This design was run with a modified .lib file in place of the original IHP SG13G2 PDK's. Gate delays, capacitances and power were changed (see the excerpt below), so these are not the results of the original IHP SG13G2. The PDK's .lef, .gds and wire RC files are unchanged.

**src/rtl/arkanoid_pkg.sv**
```systemverilog
// Shared geometry and FSM encoding for the Arkanoid ball/brick/paddle logic.
// All pixel coordinates are carried as 13-bit unsigned so ball-box edges never wrap.
package arkanoid_pkg;

  localparam int BALL_R     = 10;
  localparam int GRID_X0    = 256;
  localparam int GRID_Y0    = 96;
  localparam int BRICK_W    = 64;
  localparam int BRICK_H    = 24;
  localparam int PADDLE_W   = 128;
  localparam int PADDLE_Y   = 740;
  localparam int PADDLE_H   = 12;
  localparam int GRID_COLS  = 4;
  localparam int GRID_ROWS  = 4;
  localparam int SCREEN_W   = 1024;
  localparam int NUM_BRICKS = GRID_COLS * GRID_ROWS;

  localparam logic [3:0]  LAST_IDX = 4'(NUM_BRICKS - 1);
  localparam logic [11:0] RESET_X  = 12'd300;
  localparam logic [11:0] RESET_Y  = 12'd0;

  typedef enum logic [1:0] {
    ST_IDLE   = 2'd0,
    ST_SCAN   = 2'd1,
    ST_PADDLE = 2'd2,
    ST_COMMIT = 2'd3
  } coll_state_e;

  // Brick index i = row*4 + col, so col is idx[1:0] and row is idx[3:2].
  function automatic logic [12:0] brick_x0(input logic [3:0] idx);
    return 13'(GRID_X0) + 13'(BRICK_W) * {11'd0, idx[1:0]};
  endfunction

  function automatic logic [12:0] brick_y0(input logic [3:0] idx);
    return 13'(GRID_Y0) + 13'(BRICK_H) * {11'd0, idx[3:2]};
  endfunction

  function automatic logic [12:0] box_lo(input logic [11:0] p);
    return ({1'b0, p} < 13'(BALL_R)) ? 13'd0 : ({1'b0, p} - 13'(BALL_R));
  endfunction

  function automatic logic [12:0] box_hi(input logic [11:0] p);
    return {1'b0, p} + 13'(BALL_R);
  endfunction

endpackage

```
**src/rtl/ball_collision_det_if.sv**
```systemverilog
// Position/paddle inputs and collision results exchanged between the game
// logic (master) and ball_collision_det (slave).
interface ball_collision_det_if;

  logic        new_game;
  logic [11:0] x_pos;
  logic [11:0] y_pos;
  logic [11:0] paddle_x;
  logic [15:0] collision_det;
  logic [15:0] coll_y_det;
  logic        paddle_hit;
  logic [15:0] brick_alive;
  logic        all_cleared;
  logic        scan_done;

  modport master (
    output new_game, x_pos, y_pos, paddle_x,
    input  collision_det, coll_y_det, paddle_hit, brick_alive, all_cleared, scan_done
  );

  modport slave (
    input  new_game, x_pos, y_pos, paddle_x,
    output collision_det, coll_y_det, paddle_hit, brick_alive, all_cleared, scan_done
  );

endinterface

```
**src/rtl/rect_overlap.sv**
```systemverilog
// Inclusive-edge intersection of the ball box with one rectangle, plus whether
// the ball centre lies inside the rectangle's vertical span.
module rect_overlap (
  input  logic [12:0] bx0,
  input  logic [12:0] bx1,
  input  logic [12:0] by0,
  input  logic [12:0] by1,
  input  logic [12:0] cy,
  input  logic [12:0] rx0,
  input  logic [12:0] rx1,
  input  logic [12:0] ry0,
  input  logic [12:0] ry1,
  output logic        overlap,
  output logic        centre_in_yspan
);

  assign overlap = (bx0 <= rx1) && (bx1 >= rx0) && (by0 <= ry1) && (by1 >= ry0);
  assign centre_in_yspan = (cy >= ry0) && (cy <= ry1);

endmodule

```
**src/rtl/ball_collision_det.sv**
```systemverilog
// Scans the 4x4 brick grid and the paddle against a latched ball position, one
// rectangle per cycle, and commits the hit vectors and brick-alive map together.
module ball_collision_det
  import arkanoid_pkg::*;
(
  input  logic                 pclk,
  input  logic                 reset_n,
  ball_collision_det_if.slave  bus
);

  coll_state_e state_r;
  logic [3:0]  idx_r;
  logic [11:0] lat_x_r;
  logic [11:0] lat_y_r;
  logic [15:0] scr_side_r;
  logic [15:0] scr_face_r;
  logic        scr_paddle_r;
  logic [15:0] coll_side_r;
  logic [15:0] coll_face_r;
  logic        paddle_hit_r;
  logic [15:0] alive_r;
  logic        all_cleared_r;
  logic        scan_done_r;

  logic [12:0] rx0_s, rx1_s, ry0_s, ry1_s;
  logic        ovl_s;
  logic        cy_in_s;
  logic        moved_s;
  logic        restart_s;
  logic [15:0] alive_next_s;

  assign moved_s      = (bus.x_pos != lat_x_r) || (bus.y_pos != lat_y_r);
  // A commit is never aborted; a move seen in COMMIT is picked up from IDLE.
  assign restart_s    = moved_s && (state_r != ST_COMMIT);
  assign alive_next_s = alive_r & ~(scr_side_r | scr_face_r);

  // Rectangle under test: the paddle in PADDLE, otherwise the brick at idx_r.
  always_comb begin
    rx0_s = brick_x0(idx_r);
    rx1_s = brick_x0(idx_r) + 13'(BRICK_W - 1);
    ry0_s = brick_y0(idx_r);
    ry1_s = brick_y0(idx_r) + 13'(BRICK_H - 1);
    case (state_r)
      ST_PADDLE: begin
        rx0_s = {1'b0, bus.paddle_x};
        rx1_s = {1'b0, bus.paddle_x} + 13'(PADDLE_W - 1);
        ry0_s = 13'(PADDLE_Y);
        ry1_s = 13'(PADDLE_Y + PADDLE_H - 1);
      end
      default: begin
        rx0_s = brick_x0(idx_r);
        rx1_s = brick_x0(idx_r) + 13'(BRICK_W - 1);
        ry0_s = brick_y0(idx_r);
        ry1_s = brick_y0(idx_r) + 13'(BRICK_H - 1);
      end
    endcase
  end

  rect_overlap u_rect_overlap (
    .bx0             (box_lo(lat_x_r)),
    .bx1             (box_hi(lat_x_r)),
    .by0             (box_lo(lat_y_r)),
    .by1             (box_hi(lat_y_r)),
    .cy              ({1'b0, lat_y_r}),
    .rx0             (rx0_s),
    .rx1             (rx1_s),
    .ry0             (ry0_s),
    .ry1             (ry1_s),
    .overlap         (ovl_s),
    .centre_in_yspan (cy_in_s)
  );

  // Scan FSM with scratch accumulation and registered result outputs.
  always_ff @(posedge pclk or negedge reset_n) begin
    if (!reset_n) begin
      state_r       <= ST_IDLE;
      idx_r         <= 4'd0;
      lat_x_r       <= RESET_X;
      lat_y_r       <= RESET_Y;
      scr_side_r    <= 16'h0000;
      scr_face_r    <= 16'h0000;
      scr_paddle_r  <= 1'b0;
      coll_side_r   <= 16'h0000;
      coll_face_r   <= 16'h0000;
      paddle_hit_r  <= 1'b0;
      alive_r       <= 16'hFFFF;
      all_cleared_r <= 1'b0;
      scan_done_r   <= 1'b0;
    end else if (bus.new_game) begin
      // Latched position is deliberately kept so only a real move rescans.
      state_r       <= ST_IDLE;
      idx_r         <= 4'd0;
      scr_side_r    <= 16'h0000;
      scr_face_r    <= 16'h0000;
      scr_paddle_r  <= 1'b0;
      coll_side_r   <= 16'h0000;
      coll_face_r   <= 16'h0000;
      paddle_hit_r  <= 1'b0;
      alive_r       <= 16'hFFFF;
      all_cleared_r <= 1'b0;
      scan_done_r   <= 1'b0;
    end else begin
      scan_done_r <= 1'b0;
      if (restart_s) begin
        lat_x_r      <= bus.x_pos;
        lat_y_r      <= bus.y_pos;
        scr_side_r   <= 16'h0000;
        scr_face_r   <= 16'h0000;
        scr_paddle_r <= 1'b0;
        idx_r        <= 4'd0;
        state_r      <= ST_SCAN;
      end else begin
        case (state_r)
          ST_IDLE: begin
            state_r <= ST_IDLE;
          end
          ST_SCAN: begin
            if (ovl_s && alive_r[idx_r]) begin
              if (cy_in_s) begin
                scr_side_r[idx_r] <= 1'b1;
              end else begin
                scr_face_r[idx_r] <= 1'b1;
              end
            end
            if (idx_r == LAST_IDX) begin
              state_r <= ST_PADDLE;
            end else begin
              idx_r <= idx_r + 4'd1;
            end
          end
          ST_PADDLE: begin
            scr_paddle_r <= ovl_s;
            state_r      <= ST_COMMIT;
          end
          ST_COMMIT: begin
            coll_side_r   <= scr_side_r;
            coll_face_r   <= scr_face_r;
            paddle_hit_r  <= scr_paddle_r;
            alive_r       <= alive_next_s;
            all_cleared_r <= (alive_next_s == 16'h0000);
            scan_done_r   <= 1'b1;
            state_r       <= ST_IDLE;
          end
          default: begin
            state_r <= ST_IDLE;
          end
        endcase
      end
    end
  end

  assign bus.collision_det = coll_side_r;
  assign bus.coll_y_det    = coll_face_r;
  assign bus.paddle_hit    = paddle_hit_r;
  assign bus.brick_alive   = alive_r;
  assign bus.all_cleared   = all_cleared_r;
  assign bus.scan_done     = scan_done_r;

endmodule

```
**src/flat_wrapper.sv**
```systemverilog
// flat-port wrapper written by rule: the top's interface ports become plain ports
module ball_collision_det_flat import arkanoid_pkg::*;
  (pclk, reset_n, bus_new_game, bus_x_pos, bus_y_pos, bus_paddle_x, bus_collision_det, bus_coll_y_det, bus_paddle_hit, bus_brick_alive, bus_all_cleared, bus_scan_done);
  ball_collision_det_if bus_i ();
  input  logic pclk;
  input  logic reset_n;
  input wire logic [$bits(bus_i.new_game)-1:0] bus_new_game;
  input wire logic [$bits(bus_i.x_pos)-1:0] bus_x_pos;
  input wire logic [$bits(bus_i.y_pos)-1:0] bus_y_pos;
  input wire logic [$bits(bus_i.paddle_x)-1:0] bus_paddle_x;
  output wire logic [$bits(bus_i.collision_det)-1:0] bus_collision_det;
  output wire logic [$bits(bus_i.coll_y_det)-1:0] bus_coll_y_det;
  output wire logic [$bits(bus_i.paddle_hit)-1:0] bus_paddle_hit;
  output wire logic [$bits(bus_i.brick_alive)-1:0] bus_brick_alive;
  output wire logic [$bits(bus_i.all_cleared)-1:0] bus_all_cleared;
  output wire logic [$bits(bus_i.scan_done)-1:0] bus_scan_done;
  assign bus_i.new_game = bus_new_game;
  assign bus_i.x_pos = bus_x_pos;
  assign bus_i.y_pos = bus_y_pos;
  assign bus_i.paddle_x = bus_paddle_x;
  assign bus_collision_det = bus_i.collision_det;
  assign bus_coll_y_det = bus_i.coll_y_det;
  assign bus_paddle_hit = bus_i.paddle_hit;
  assign bus_brick_alive = bus_i.brick_alive;
  assign bus_all_cleared = bus_i.all_cleared;
  assign bus_scan_done = bus_i.scan_done;
  ball_collision_det u_core (.pclk(pclk), .reset_n(reset_n), .bus(bus_i));
endmodule
```
**config.mk**
```make
export PLATFORM = ihp-sg13g2
export DESIGN_NAME = ball_collision_det_flat
export DESIGN_NICKNAME = d
export VERILOG_FILES = /design/src/rtl/arkanoid_pkg.sv /design/src/rtl/ball_collision_det_if.sv /design/src/rtl/rect_overlap.sv /design/src/rtl/ball_collision_det.sv /design/src/flat_wrapper.sv
export SDC_FILE = /design/constraint.sdc
export NUM_CORES = 1
export LEC_CHECK = 0
export ABC_AREA = 1
export BUFFER_PORTS_ARGS = -buffer_cell sg13g2_buf_2
export CELL_PAD_IN_SITES_DETAIL_PLACEMENT = 0
export CELL_PAD_IN_SITES_GLOBAL_PLACEMENT = 1
export CORE_MARGIN = 35
export CORE_UTILIZATION = 35
export CTS_BUF_LIST = sg13g2_buf_16
export CTS_CLUSTER_DIAMETER = 30
export DETAILED_ROUTE_END_ITERATION = 10
export HOLD_SLACK_MARGIN = 0.03
export LIB_FILES = /design/modified/sg13g2_stdcell_typ_1p20V_25C.lib
export PLACE_DENSITY_LB_ADDON = 0.1
export SYNTH_ARGS = -nofsm -noshare
export SYNTH_HDL_FRONTEND = slang
export SYNTH_SLANG_ARGS = --single-unit
export TNS_END_PERCENT = 10
```
**constraint.sdc**
```tcl
create_clock -name pclk -period 1.8 [get_ports pclk]
set_input_delay 0.36 -clock pclk [delete_from_list [all_inputs] [get_ports pclk]]
set_output_delay 0.36 -clock pclk [all_outputs]
set_load 0.05 [all_outputs]
```
**ihp-sg13g2_excerpts/config.mk**
```make
# Some lines of ihp-sg13g2/config.mk
# The design's config.mk overrides what is set with ?=.
export DONT_USE_CELLS += \
sg13g2_lgcp_1 \
sg13g2_sighold \
sg13g2_slgcp_1 \
sg13g2_dfrbp_2
export CORE_MARGIN ?= 17.5
export PLACE_DENSITY ?= 0.65
export MIN_ROUTING_LAYER    ?= Metal2
export MAX_ROUTING_LAYER    ?= Metal5
```
**ihp-sg13g2_excerpts/tech.lef**
```lef
# Some lines of ihp-sg13g2/lef/sg13g2_tech.lef
LAYER Metal2
  TYPE ROUTING ;
  DIRECTION VERTICAL ;
  PITCH 0.48 ;
  WIDTH 0.20 ;
END Metal2
LAYER Metal3
  TYPE ROUTING ;
  DIRECTION HORIZONTAL ;
  PITCH 0.42 ;
  WIDTH 0.20 ;
END Metal3
LAYER Metal4
  TYPE ROUTING ;
  DIRECTION VERTICAL ;
  PITCH 0.48 ;
  WIDTH 0.20 ;
END Metal4
LAYER Metal5
  TYPE ROUTING ;
  DIRECTION HORIZONTAL ;
  PITCH 0.42 ;
  WIDTH 0.20 ;
END Metal5
# Some lines of ihp-sg13g2/lef/sg13g2_stdcell.lef
SITE CoreSite
  CLASS CORE ;
  SIZE 0.48 BY 3.78 ;
END CoreSite
```
**ihp-sg13g2_excerpts/setRC.tcl**
```tcl
# Some lines of ihp-sg13g2/setRC.tcl
# Resistance in kohm and capacitance in pF, per um of wire. Final timing uses extracted values instead.
set_layer_rc -layer Metal2 -resistance 2.53519E-03 -capacitance 1.69121E-04
set_layer_rc -layer Metal3 -resistance 1.54329E-03 -capacitance 1.82832E-04
set_layer_rc -layer Metal4 -resistance 6.31424E-04 -capacitance 1.66454E-04
set_layer_rc -layer Metal5 -resistance 6.84051E-04 -capacitance 8.57431E-05
set_wire_rc -signal -resistance 2.07259E-03 -capacitance 1.73072E-04
set_wire_rc -clock -resistance 2.48603E-03 -capacitance 1.44812E-04
```
**ihp-sg13g2_excerpts/modified/cells.lib**
```liberty
/* modified .lib (not the original values) */
/* Excerpt of the modified library that the flow read. Cells: for some kinds of gate, the type with
   the most total area after synthesis. It also covers part of the worst setup path after layout.
   Delay tables are given for some arcs of that path, cut to the rows and columns near its slews and
   loads. Further tables are examples, with their first few index points only. Other cells,
   attributes and tables are omitted. */
/* /design/modified/sg13g2_stdcell_typ_1p20V_25C.lib (modified) */
library (sg13g2_stdcell_typ_1p20V_25C) {
  delay_model : table_lookup;
  capacitive_load_unit (1,pf);
  leakage_power_unit : "1pW";
  time_unit : "1ns";
  voltage_unit : "1V";
  input_threshold_pct_fall : 50;
  input_threshold_pct_rise : 50;
  nom_voltage : 1.2;
  output_threshold_pct_fall : 50;
  output_threshold_pct_rise : 50;
  slew_lower_threshold_pct_fall : 20;
  slew_lower_threshold_pct_rise : 20;
  slew_upper_threshold_pct_fall : 80;
  slew_upper_threshold_pct_rise : 80;
  power_lut_template (POWER_7x7ds1) {
    variable_1 : input_transition_time;
    variable_2 : total_output_net_capacitance;
  }
  lu_table_template (TIMING_DELAY_7x7ds1) {
    variable_1 : input_net_transition;
    variable_2 : total_output_net_capacitance;
  }
  power_lut_template (passive_POWER_7x1ds1) {
    variable_1 : input_transition_time;
  }
  cell (sg13g2_a21o_1) {
    area : 12.7008;
    cell_leakage_power : 193.121;
    pin (X) {
      direction : "output";
      function : "((A1*A2)+B1)";
      max_capacitance : 0.3;
      timing () {
        related_pin : "A1";
        timing_sense : positive_unate;
        timing_type : combinational;
        cell_rise (TIMING_DELAY_7x7ds1) {
          index_1 ("0.0186, 0.0966");
          index_2 ("0.001, 0.0234, 0.039");
          values ( \
            "0.0912686, 0.17115, 0.220884", \
            "0.131807, 0.211829, 0.26154" \
          );
        }
      }
    }
    pin (A1) {
      direction : "input";
      capacitance : 0.00277193;
    }
    pin (A2) {
      direction : "input";
      capacitance : 0.00286349;
    }
    pin (B1) {
      direction : "input";
      capacitance : 0.00268426;
    }
  }
  cell (sg13g2_buf_1) {
    area : 7.2576;
    cell_leakage_power : 125.761;
    pin (X) {
      direction : "output";
      function : "A";
      max_capacitance : 0.3;
    }
    pin (A) {
      direction : "input";
      capacitance : 0.00224076;
    }
  }
  cell (sg13g2_buf_2) {
    area : 9.072;
    pin (X) {
      direction : "output";
      function : "A";
      max_capacitance : 0.6;
      timing () {
        related_pin : "A";
        timing_sense : positive_unate;
        timing_type : combinational;
        cell_fall (TIMING_DELAY_7x7ds1) {
          index_1 ("0.0186, 0.0966, 0.174");
          index_2 ("0.001, 0.0468, 0.078");
          values ( \
            "0.0531115, 0.106634, 0.137204", \
            "0.084676, 0.13933, 0.169974", \
            "0.105428, 0.161739, 0.192516" \
          );
        }
      }
    }
    pin (A) {
      direction : "input";
      capacitance : 0.00259307;
    }
  }
  cell (sg13g2_dfrbpq_1) {
    area : 48.9888;
    cell_leakage_power : 454.359;
    pin (Q) {
      direction : "output";
      function : "IQ";
      max_capacitance : 0.3;
      timing () {
        related_pin : "CLK";
        timing_sense : non_unate;
        timing_type : rising_edge;
        cell_fall (TIMING_DELAY_7x7ds1) {
          index_1 ("0.0186, 0.0966");
          index_2 ("0.001, 0.0234");
          values ( \
            "0.146571, 0.198662", \
            "0.182299, 0.23451" \
          );
        }
      }
    }
    pin (CLK) {
      direction : "input";
      capacitance : 0.00193878;
      internal_power () {
        rise_power (passive_POWER_7x1ds1) {
          index_1 ("0.0186, 0.0966");
          values ( \
            "0.0156865, 0.0151379" \
          );
        }
      }
    }
    pin (D) {
      direction : "input";
      capacitance : 0.000993734;
    }
    pin (RESET_B) {
      direction : "input";
      capacitance : 0.00356066;
    }
    ff (IQ,IQN) {
      clear : "RESET_B'";
      clocked_on : "CLK";
      next_state : "D";
    }
  }
  cell (sg13g2_inv_1) {
    area : 5.4432;
    cell_leakage_power : 88.8345;
    pin (Y) {
      direction : "output";
      function : "!(A)";
      max_capacitance : 0.3;
    }
    pin (A) {
      direction : "input";
      capacitance : 0.00226529;
    }
  }
  cell (sg13g2_inv_2) {
    area : 7.2576;
    pin (Y) {
      direction : "output";
      function : "!(A)";
      max_capacitance : 0.6;
      timing () {
        related_pin : "A";
        timing_sense : negative_unate;
        timing_type : combinational;
        cell_rise (TIMING_DELAY_7x7ds1) {
          index_1 ("0.0186, 0.0966");
          index_2 ("0.001, 0.0468, 0.078");
          values ( \
            "0.0148419, 0.0699707, 0.105866", \
            "0.0279407, 0.105174, 0.142509" \
          );
        }
      }
    }
    pin (A) {
      direction : "input";
      capacitance : 0.00448316;
    }
  }
  cell (sg13g2_mux2_1) {
    area : 18.144;
    cell_leakage_power : 248.802;
    pin (X) {
      direction : "output";
      function : "(!S*A0)+(S*A1)";
      max_capacitance : 0.3;
      timing () {
        related_pin : "A0";
        timing_sense : positive_unate;
        timing_type : combinational;
        cell_rise (TIMING_DELAY_7x7ds1) {
          index_1 ("0.0186, 0.0966, 0.174");
          index_2 ("0.001, 0.0234");
          values ( \
            "0.0855388, 0.162", \
            "0.12399, 0.200812", \
            "0.150155, 0.227944" \
          );
        }
      }
    }
    pin (A0) {
      direction : "input";
      capacitance : 0.00280836;
    }
    pin (A1) {
      direction : "input";
      capacitance : 0.00291346;
    }
    pin (S) {
      direction : "input";
      capacitance : 0.00510081;
    }
  }
  cell (sg13g2_nand2_1) {
    area : 7.2576;
    cell_leakage_power : 67.4338;
    pin (Y) {
      direction : "output";
      function : "!(A*B)";
      max_capacitance : 0.3;
      timing () {
        related_pin : "A";
        timing_sense : negative_unate;
        timing_type : combinational;
        cell_fall (TIMING_DELAY_7x7ds1) {
          index_1 ("0.0186, 0.0966, 0.174");
          index_2 ("0.001, 0.0234, 0.039");
          values ( \
            "0.0238179, 0.0980722, 0.148428", \
            "0.0418156, 0.130823, 0.18184", \
            "0.0519604, 0.158946, 0.21345" \
          );
        }
      }
      internal_power () {
        related_pin : "B";
        rise_power (POWER_7x7ds1) {
          index_1 ("0.0186, 0.0966, 0.174");
          index_2 ("0.001, 0.0234, 0.039");
          values ( \
            "0.00201406, 0.00216639, 0.00214091", \
            "0.00185655, 0.00202584, 0.0020312", \
            "0.00197667, 0.00196217, 0.00200048" \
          );
        }
      }
    }
    pin (A) {
      direction : "input";
      capacitance : 0.00199129;
    }
    pin (B) {
      direction : "input";
      capacitance : 0.0020549;
    }
  }
  cell (sg13g2_nor2_1) {
    area : 7.2576;
    cell_leakage_power : 84.582;
    pin (Y) {
      direction : "output";
      function : "!(A+B)";
      max_capacitance : 0.3;
      timing () {
        related_pin : "A";
        timing_sense : negative_unate;
        timing_type : combinational;
        cell_rise (TIMING_DELAY_7x7ds1) {
          index_1 ("0.0186, 0.0966, 0.174");
          index_2 ("0.001, 0.0234");
          values ( \
            "0.0465622, 0.191938", \
            "0.0728278, 0.226484", \
            "0.0870995, 0.256628" \
          );
        }
      }
    }
    pin (A) {
      direction : "input";
      capacitance : 0.00218929;
    }
    pin (B) {
      direction : "input";
      capacitance : 0.00210172;
    }
  }
  cell (sg13g2_o21ai_1) {
    area : 9.072;
    cell_leakage_power : 94.98;
    pin (Y) {
      direction : "output";
      function : "!((A1+A2)*B1)";
      max_capacitance : 0.3;
      timing () {
        related_pin : "A2";
        timing_sense : negative_unate;
        timing_type : combinational;
        cell_rise (TIMING_DELAY_7x7ds1) {
          index_1 ("0.0186, 0.0966");
          index_2 ("0.001, 0.0234");
          values ( \
            "0.043278, 0.160109", \
            "0.0650441, 0.186474" \
          );
        }
      }
      internal_power () {
        related_pin : "B1";
        rise_power (POWER_7x7ds1) {
          index_1 ("0.0186, 0.0966, 0.174");
          index_2 ("0.001, 0.0234");
          values ( \
            "0.00191602, 0.00249704", \
            "0.0017425, 0.00223001", \
            "0.00191025, 0.00206635" \
          );
        }
      }
    }
    pin (A1) {
      direction : "input";
      capacitance : 0.00337155;
    }
    pin (A2) {
      direction : "input";
      capacitance : 0.0033406;
    }
    pin (B1) {
      direction : "input";
      capacitance : 0.00320963;
    }
  }
  cell (sg13g2_or2_1) {
    area : 9.072;
    cell_leakage_power : 110.299;
    pin (X) {
      direction : "output";
      function : "(A+B)";
      max_capacitance : 0.3;
      timing () {
        related_pin : "A";
        timing_sense : positive_unate;
        timing_type : combinational;
        cell_rise (TIMING_DELAY_7x7ds1) {
          index_1 ("0.0186, 0.0966");
          index_2 ("0.001, 0.0234");
          values ( \
            "0.049039, 0.106437", \
            "0.0813714, 0.139224" \
          );
        }
      }
    }
    pin (A) {
      direction : "input";
      capacitance : 0.00204906;
    }
    pin (B) {
      direction : "input";
      capacitance : 0.00190661;
    }
  }
  cell (sg13g2_xnor2_1) {
    area : 14.5152;
    cell_leakage_power : 225.93;
    pin (Y) {
      direction : "output";
      function : "!(A^B)";
      max_capacitance : 0.3;
      timing () {
        related_pin : "A";
        timing_sense : non_unate;
        timing_type : combinational;
        cell_rise (TIMING_DELAY_7x7ds1) {
          index_1 ("0.0186, 0.0966");
          index_2 ("0.001, 0.0234, 0.039");
          values ( \
            "0.0669072, 0.22929, 0.339907", \
            "0.100783, 0.268857, 0.379921" \
          );
        }
      }
    }
    pin (A) {
      direction : "input";
      capacitance : 0.00371038;
    }
    pin (B) {
      direction : "input";
      capacitance : 0.00335828;
    }
  }
}
```
The following results are with the modified .lib, not the original.
== Cells and area after synthesis, for the excerpt's cell types ==
{| class="wikitable"
|+ Cells by type
! cell !! count !! area of all instances (µm²)
|-
| dfrbpq_1 || 114 || 5584.7
|-
| nand2_1 || 266 || 1930.5
|-
| o21ai_1 || 144 || 1306.4
|-
| inv_1 || 180 || 979.8
|-
| xnor2_1 || 20 || 290.3
|-
| mux2_1 || 14 || 254.0
|-
| nor2_1 || 33 || 239.5
|-
| buf_1 || 24 || 174.2
|-
| buf_2 || 13 || 117.9
|-
| a21o_1 || 6 || 76.2
|-
| inv_2 || 9 || 65.3
|-
| or2_1 || 2 || 18.1
|-
| types not in the excerpt (18) || 257 || 2799.6
|-
| total || 1082 || 13836.6
|}

== Cell delays on the worst setup path of the routed design ==
Loads are pin plus wire capacitance. Wire resistance can move a delay away from a plain table lookup.

* Kind: register to register
* Launch clock arrival: 0.2334 ns

{| class="wikitable"
|+ Arc by arc
! cell !! pins !! edge in and out !! input wire delay (ns) !! slew at the input (ns) !! load (pF) !! cell delay (ns)
|-
| dfrbpq_1 || CLK to Q || rise to fall || 0.0000 || 0.0153 || 0.0083 || 0.1620
|-
| inv_1 || A to Y || fall to rise || 0.0000 || 0.0326 || 0.0297 || 0.0910
|-
| nand2_2 || A to Y || rise to fall || 0.0002 || 0.1042 || 0.0501 || 0.1417
|-
| buf_2 || A to X || fall to fall || 0.0017 || 0.1270 || 0.0341 || 0.1324
|-
| o21ai_1 || A2 to Y || fall to rise || 0.0003 || 0.0576 || 0.0151 || 0.1289
|-
| nand3_1 || C to Y || rise to fall || 0.0001 || 0.1324 || 0.0027 || 0.0806
|-
| nand2_1 || A to Y || fall to rise || 0.0000 || 0.0437 || 0.0027 || 0.0275
|-
| inv_1 || A to Y || rise to fall || 0.0000 || 0.0221 || 0.0021 || 0.0195
|-
| nand2_1 || B to Y || fall to rise || 0.0000 || 0.0116 || 0.0031 || 0.0238
|-
| nand2_1 || A to Y || rise to fall || 0.0000 || 0.0191 || 0.0029 || 0.0303
|-
| nand2_1 || A to Y || fall to rise || 0.0000 || 0.0237 || 0.0045 || 0.0272
|-
| nand2_1 || A to Y || rise to fall || 0.0000 || 0.0250 || 0.0035 || 0.0338
|-
| nand2_1 || A to Y || fall to rise || 0.0000 || 0.0258 || 0.0030 || 0.0241
|-
| nand2_1 || A to Y || rise to fall || 0.0000 || 0.0194 || 0.0036 || 0.0328
|-
| nand2_1 || A to Y || fall to rise || 0.0000 || 0.0262 || 0.0046 || 0.0280
|-
| nand2_2 || A to Y || rise to fall || 0.0000 || 0.0251 || 0.0081 || 0.0359
|-
| nand2_2 || A to Y || fall to rise || 0.0001 || 0.0287 || 0.0046 || 0.0224
|-
| nand2_2 || A to Y || rise to fall || 0.0000 || 0.0183 || 0.0145 || 0.0452
|-
| inv_2 || A to Y || fall to rise || 0.0002 || 0.0427 || 0.0066 || 0.0264
|-
| nand4_1 || B to Y || rise to fall || 0.0000 || 0.0205 || 0.0116 || 0.1236
|-
| buf_1 || A to X || fall to fall || 0.0001 || 0.1252 || 0.0066 || 0.0933
|-
| buf_1 || A to X || fall to fall || 0.0001 || 0.0286 || 0.0240 || 0.0984
|-
| nand3_1 || A to Y || fall to rise || 0.0002 || 0.0700 || 0.0053 || 0.0441
|-
| nand2_2 || B to Y || rise to fall || 0.0000 || 0.0364 || 0.0020 || 0.0326
|}

* Arrival: 1.7422 ns
* Data required time: 1.9365 ns
* Path slack: 0.1943 ns

The following results are with the modified .lib, not the original.
==> key figures <==
Die
  – Die Wd: 269 um
  – Count of standard-cell rows: 51
  – Die Area: 72,300 um^2
  – Tap Count: 0
  – # IOs: 90
  – Core ar.: 38,300 um^2
  – Starting Density: 36.1%
  – Die H: 269 um

Routing
  – WL Metal3: 16,400 um
  – Drt wl/cell: between 20 and 30 um
  – # DRC: 0
  – DR iter-0 viols: 270
  – Detailed-route via count: 6,989
  – Initial DRT Pass Iterations: 4
  – Wire length on Metal4: a little over 200 um
  – Final WL: about 34,000 um
  – ANT nets after route: 0
  – Metal2 wire length: ~17,000 um
  – Drt via density: 5.51
  – DR top layer: Metal4

Global routing
  – First-pass GRT wire length: ~52,000 um
  – Grt ovf: 0
  – Largest net degree at the start of global routing: 17
  – Total GRT Usage: 6.26%
  – Vias in the first global route: around 7,600
  – Number of antenna violations at the first check in global routing: 0

Logic synthesis
  – Syn_area_per_cell: between 10 and 15 um^2
  – Simple-gate share of the synthesized area: 32.1%
  – Post-synth top area cell: dfrbpq_1
  – Share of the synthesized area in the top cell type: approximately two fifths
  – XOR/XNOR Fraction of Synth Area: about 2.7%
  – Largest family of logic cells by synthesized area: simple AND/OR/NAND/NOR gates
  – Largest cells by area after synthesis: dfrbpq_1 40%, nand2_1 14%, o21ai_1 9.4%
  – #FFs+latches synth: 114
  – Yosys warnings: 1
  – Gate Count Post-Synth: 1,082
  – Netlist cell types: 30
  – Synthesized area: roughly 14,000 um^2
  – Syn nets: 1,121
  – Synth cell count leaders: 266 x nand2_1, 180 x inv_1, 144 x o21ai_1, 114 x dfrbpq_1, 96 x nand3_1
  – Count leader, synth: nand2_1
  – Seq/Total Area, Yosys: 40.4%
  – Synth Flop Type: dfrbpq_1
  – Compound-cell area share of the yosys netlist: 10.3%
  – Mux contribution to synthesized area: 1.84%

Clock tree
  – H-tree level count: 5
  – Sink Count: 114
  – CTS buffer count: 49
  – Bufs on Longest Clock Path: 3
  – CTS tree: built
  – Root Driver: buf_16
  – Clock transition at path regs: 0.02 ns
  – CTS hold repair buffers: 0
  – Clock latency on the worst-skew pair: 0.25 ns

Critical path
  – Critical path required time: 1.94 ns
  – Crit path kind: flop to flop
  – Slowest CP cell: dfrbpq_1
  – Top cell by count, worst path: nand2_1
  – CP startpoint: u_core.state_r[0]
  – Setup crit end kind: flop
  – Bufs and invs on worst path: 6
  – Critical-path cell list: inv_1 > nand2_2 > buf_2 > o21ai_1 > nand3_1 > nand2_1 > inv_1 > nand2_1 > nand2_1 > nand2_1 > nand2_1 > nand2_1 > nand2_1 > nand2_1 > nand2_2 > nand2_2 > nand2_2 > inv_2 > nand4_1 > buf_1 > buf_1 > nand3_1 > nand2_2
  – Crit-path leading delay family: simple AND/OR/NAND/NOR gates
  – Worst EP arrival: 1.74 ns
  – Worst R2R Start: u_core.state_r[0]
  – Crit-path max cell delay: 0.16 ns
  – Max FO, Critical Path: 8
  – Setup crit start kind: flop

Place
  – Worst slack, placed: 0.0437 ns
  – PortBufs: just under 90
  – Final Wtd Congestion: about 0.48
  – HPWL reported at the end of detailed placement: 27,200 um

Cells and area
  – Area Growth Syn to Fin: 23.6%
  – Fin nets: 1,296
  – N_diodes: 0
  – Share of cells above drive strength 1: 19.1%

STA
  – Pins over their fanout limit: 1
  – Fin. Hold Viols: 0
  – Clk_skew: 0.0120 ns
  – Fmax: 0.623 GHz
  – Worst slew pin tran: between 0.3 and 0.4 ns
  – Final setup TNS: 0 ns
  – Slew Limit Fails: 0
  – Ratio of final minimum period to clock period: between 80% and 90%
  – Slew margin rel.: 87.8%
  – Final Setup Violations: 0
  – Period minus WS final: ~1.6 ns
  – Final worst setup slack: 0.194 ns

Min path
  – Hold Path Origin: u_core.bus.collision_det[2]
  – Hold Crit Class: flop to flop

Pwr
  – LEAKAGE: 1550 nW
  – PD cells: 608 nW/um^2
  – Max VDD drop: 10.2 mV

Status
  – Status: finished, violations left
  – Violated checks: max-fanout violations

Run
  – Max cap viols: 0
report_power, final:
| part | switching [W] | total, W | internal (W) |
|---|---|---|---|
| Sequential | 0.0000364 | 0.00499 | 0.00495 |
| Clock | 0.00124 | 0.00496 | 0.00373 |
| Combinational | 0.000250 | 0.000449 | 0.000199 |
| Total | 0.00152 | 0.0104 | 0.00888 |
final timing paths:
| path | end | slack (ns) | depth (start not counted) |
|---|---|---|---|
| max | u_core.scr_side_r[13] | 0.19 | 23 |
| min | u_core.bus.collision_det[2] | 0.25 | 2 |
| max reg2reg | u_core.scr_side_r[13] | 0.19 | 23 |
| min reg2reg | u_core.bus.collision_det[2] | 0.25 | 2 |
| max in group asynchronous | u_core.scr_paddle_r | 0.90 | 4 |
| min in group asynchronous | u_core.bus.coll_y_det[11] | 0.33 | 1 |
routing by layer:
metal	global-route usage, %	vias to the layer above
Metal5	0	-
Metal4	0	0
Metal3	11.2	43
Metal2	14.0	3098
Metal1	-	3848
per-stage QoR:
step,std cells,util (%),hold WS (ns),total power (W),area [um^2]
final,1269,44.6,0.247,0.0104,17100
after global routing,1269,44.6,0.227,0.0107,17100
after CTS,1267,44.6,0.231,0.0104,17100
after detailed placement,1204,38.6,0.243,0.00546,14800
after global placement,1204,38.6,0.243,0.00547,14800
after floorplan,1082,-,0.240,0.00531,13800
logic make-up after synthesis:
kind of cell / Yosys count
mux: 14
xor+xnor: 26
flops: 114
buf+inv: 247
simple gates: 527
compound gates: 154
cell type report:
type	instances	area [um^2]
flip-flops and latches	114	5590
clock inverters	14	76.2
fillers	2415	21200
repair buffers	179	1640
clock buffers	49	2220
inverters	192	1090
multi-input cells	721	6500
worst min-delay path, delay by kind of cell (launching register included):
family | cells | cell delay (ns)
flip-flops | 1 | 0.16
AND/OR/NAND/NOR | 1 | 0.03
AO/OA/AOI/OAI | 1 | 0.03
layout by cell type (no fill, tap or decap), types with 3 or more instances in the layout:
master / Yosys / layout
nor3_1: 3 / 3
nand2_1: 266 / 266
nand2b_1: 24 / 24
buf_8: 6 / 8
buf_4: 10 / 4
buf_16: 2 / 49
xnor2_1: 20 / 20
dfrbpq_1: 114 / 113
o21ai_1: 144 / 144
nand2_2: 64 / 64
inv_2: 9 / 9
mux2_1: 14 / 14
nor2_2: 5 / 5
buf_2: 13 / 98
nand4_1: 24 / 24
nor2_1: 33 / 33
xor2_1: 6 / 6
inv_1: 180 / 194
nand3_1: 96 / 96
nand3b_1: 5 / 5
buf_1: 24 / 69
nor4_1: 3 / 3
a21o_1: 6 / 6
registers in the layout, summed over array words and instances, names as in the netlist:
signal	cells
u_core.bus.brick_alive	16
u_core.bus.coll_y_det	16
u_core.bus.collision_det	16
u_core.scr_face_r	16
u_core.scr_side_r	16
u_core.lat_x_r	12
u_core.lat_y_r	12
u_core.idx_r	4
u_core.state_r	2
u_core.bus.all_cleared	1
u_core.bus.paddle_hit	1
u_core.bus.scan_done	1
u_core.scr_paddle_r	1
what timing repair did:
item | 4_1_cts | 5_1_grt
gates resized for setup | 0 | 2
setup buffers | 0 | 2
setup endpoints to repair | 0 | 18
No activity file was read; power rests on OpenSTA's default activity.
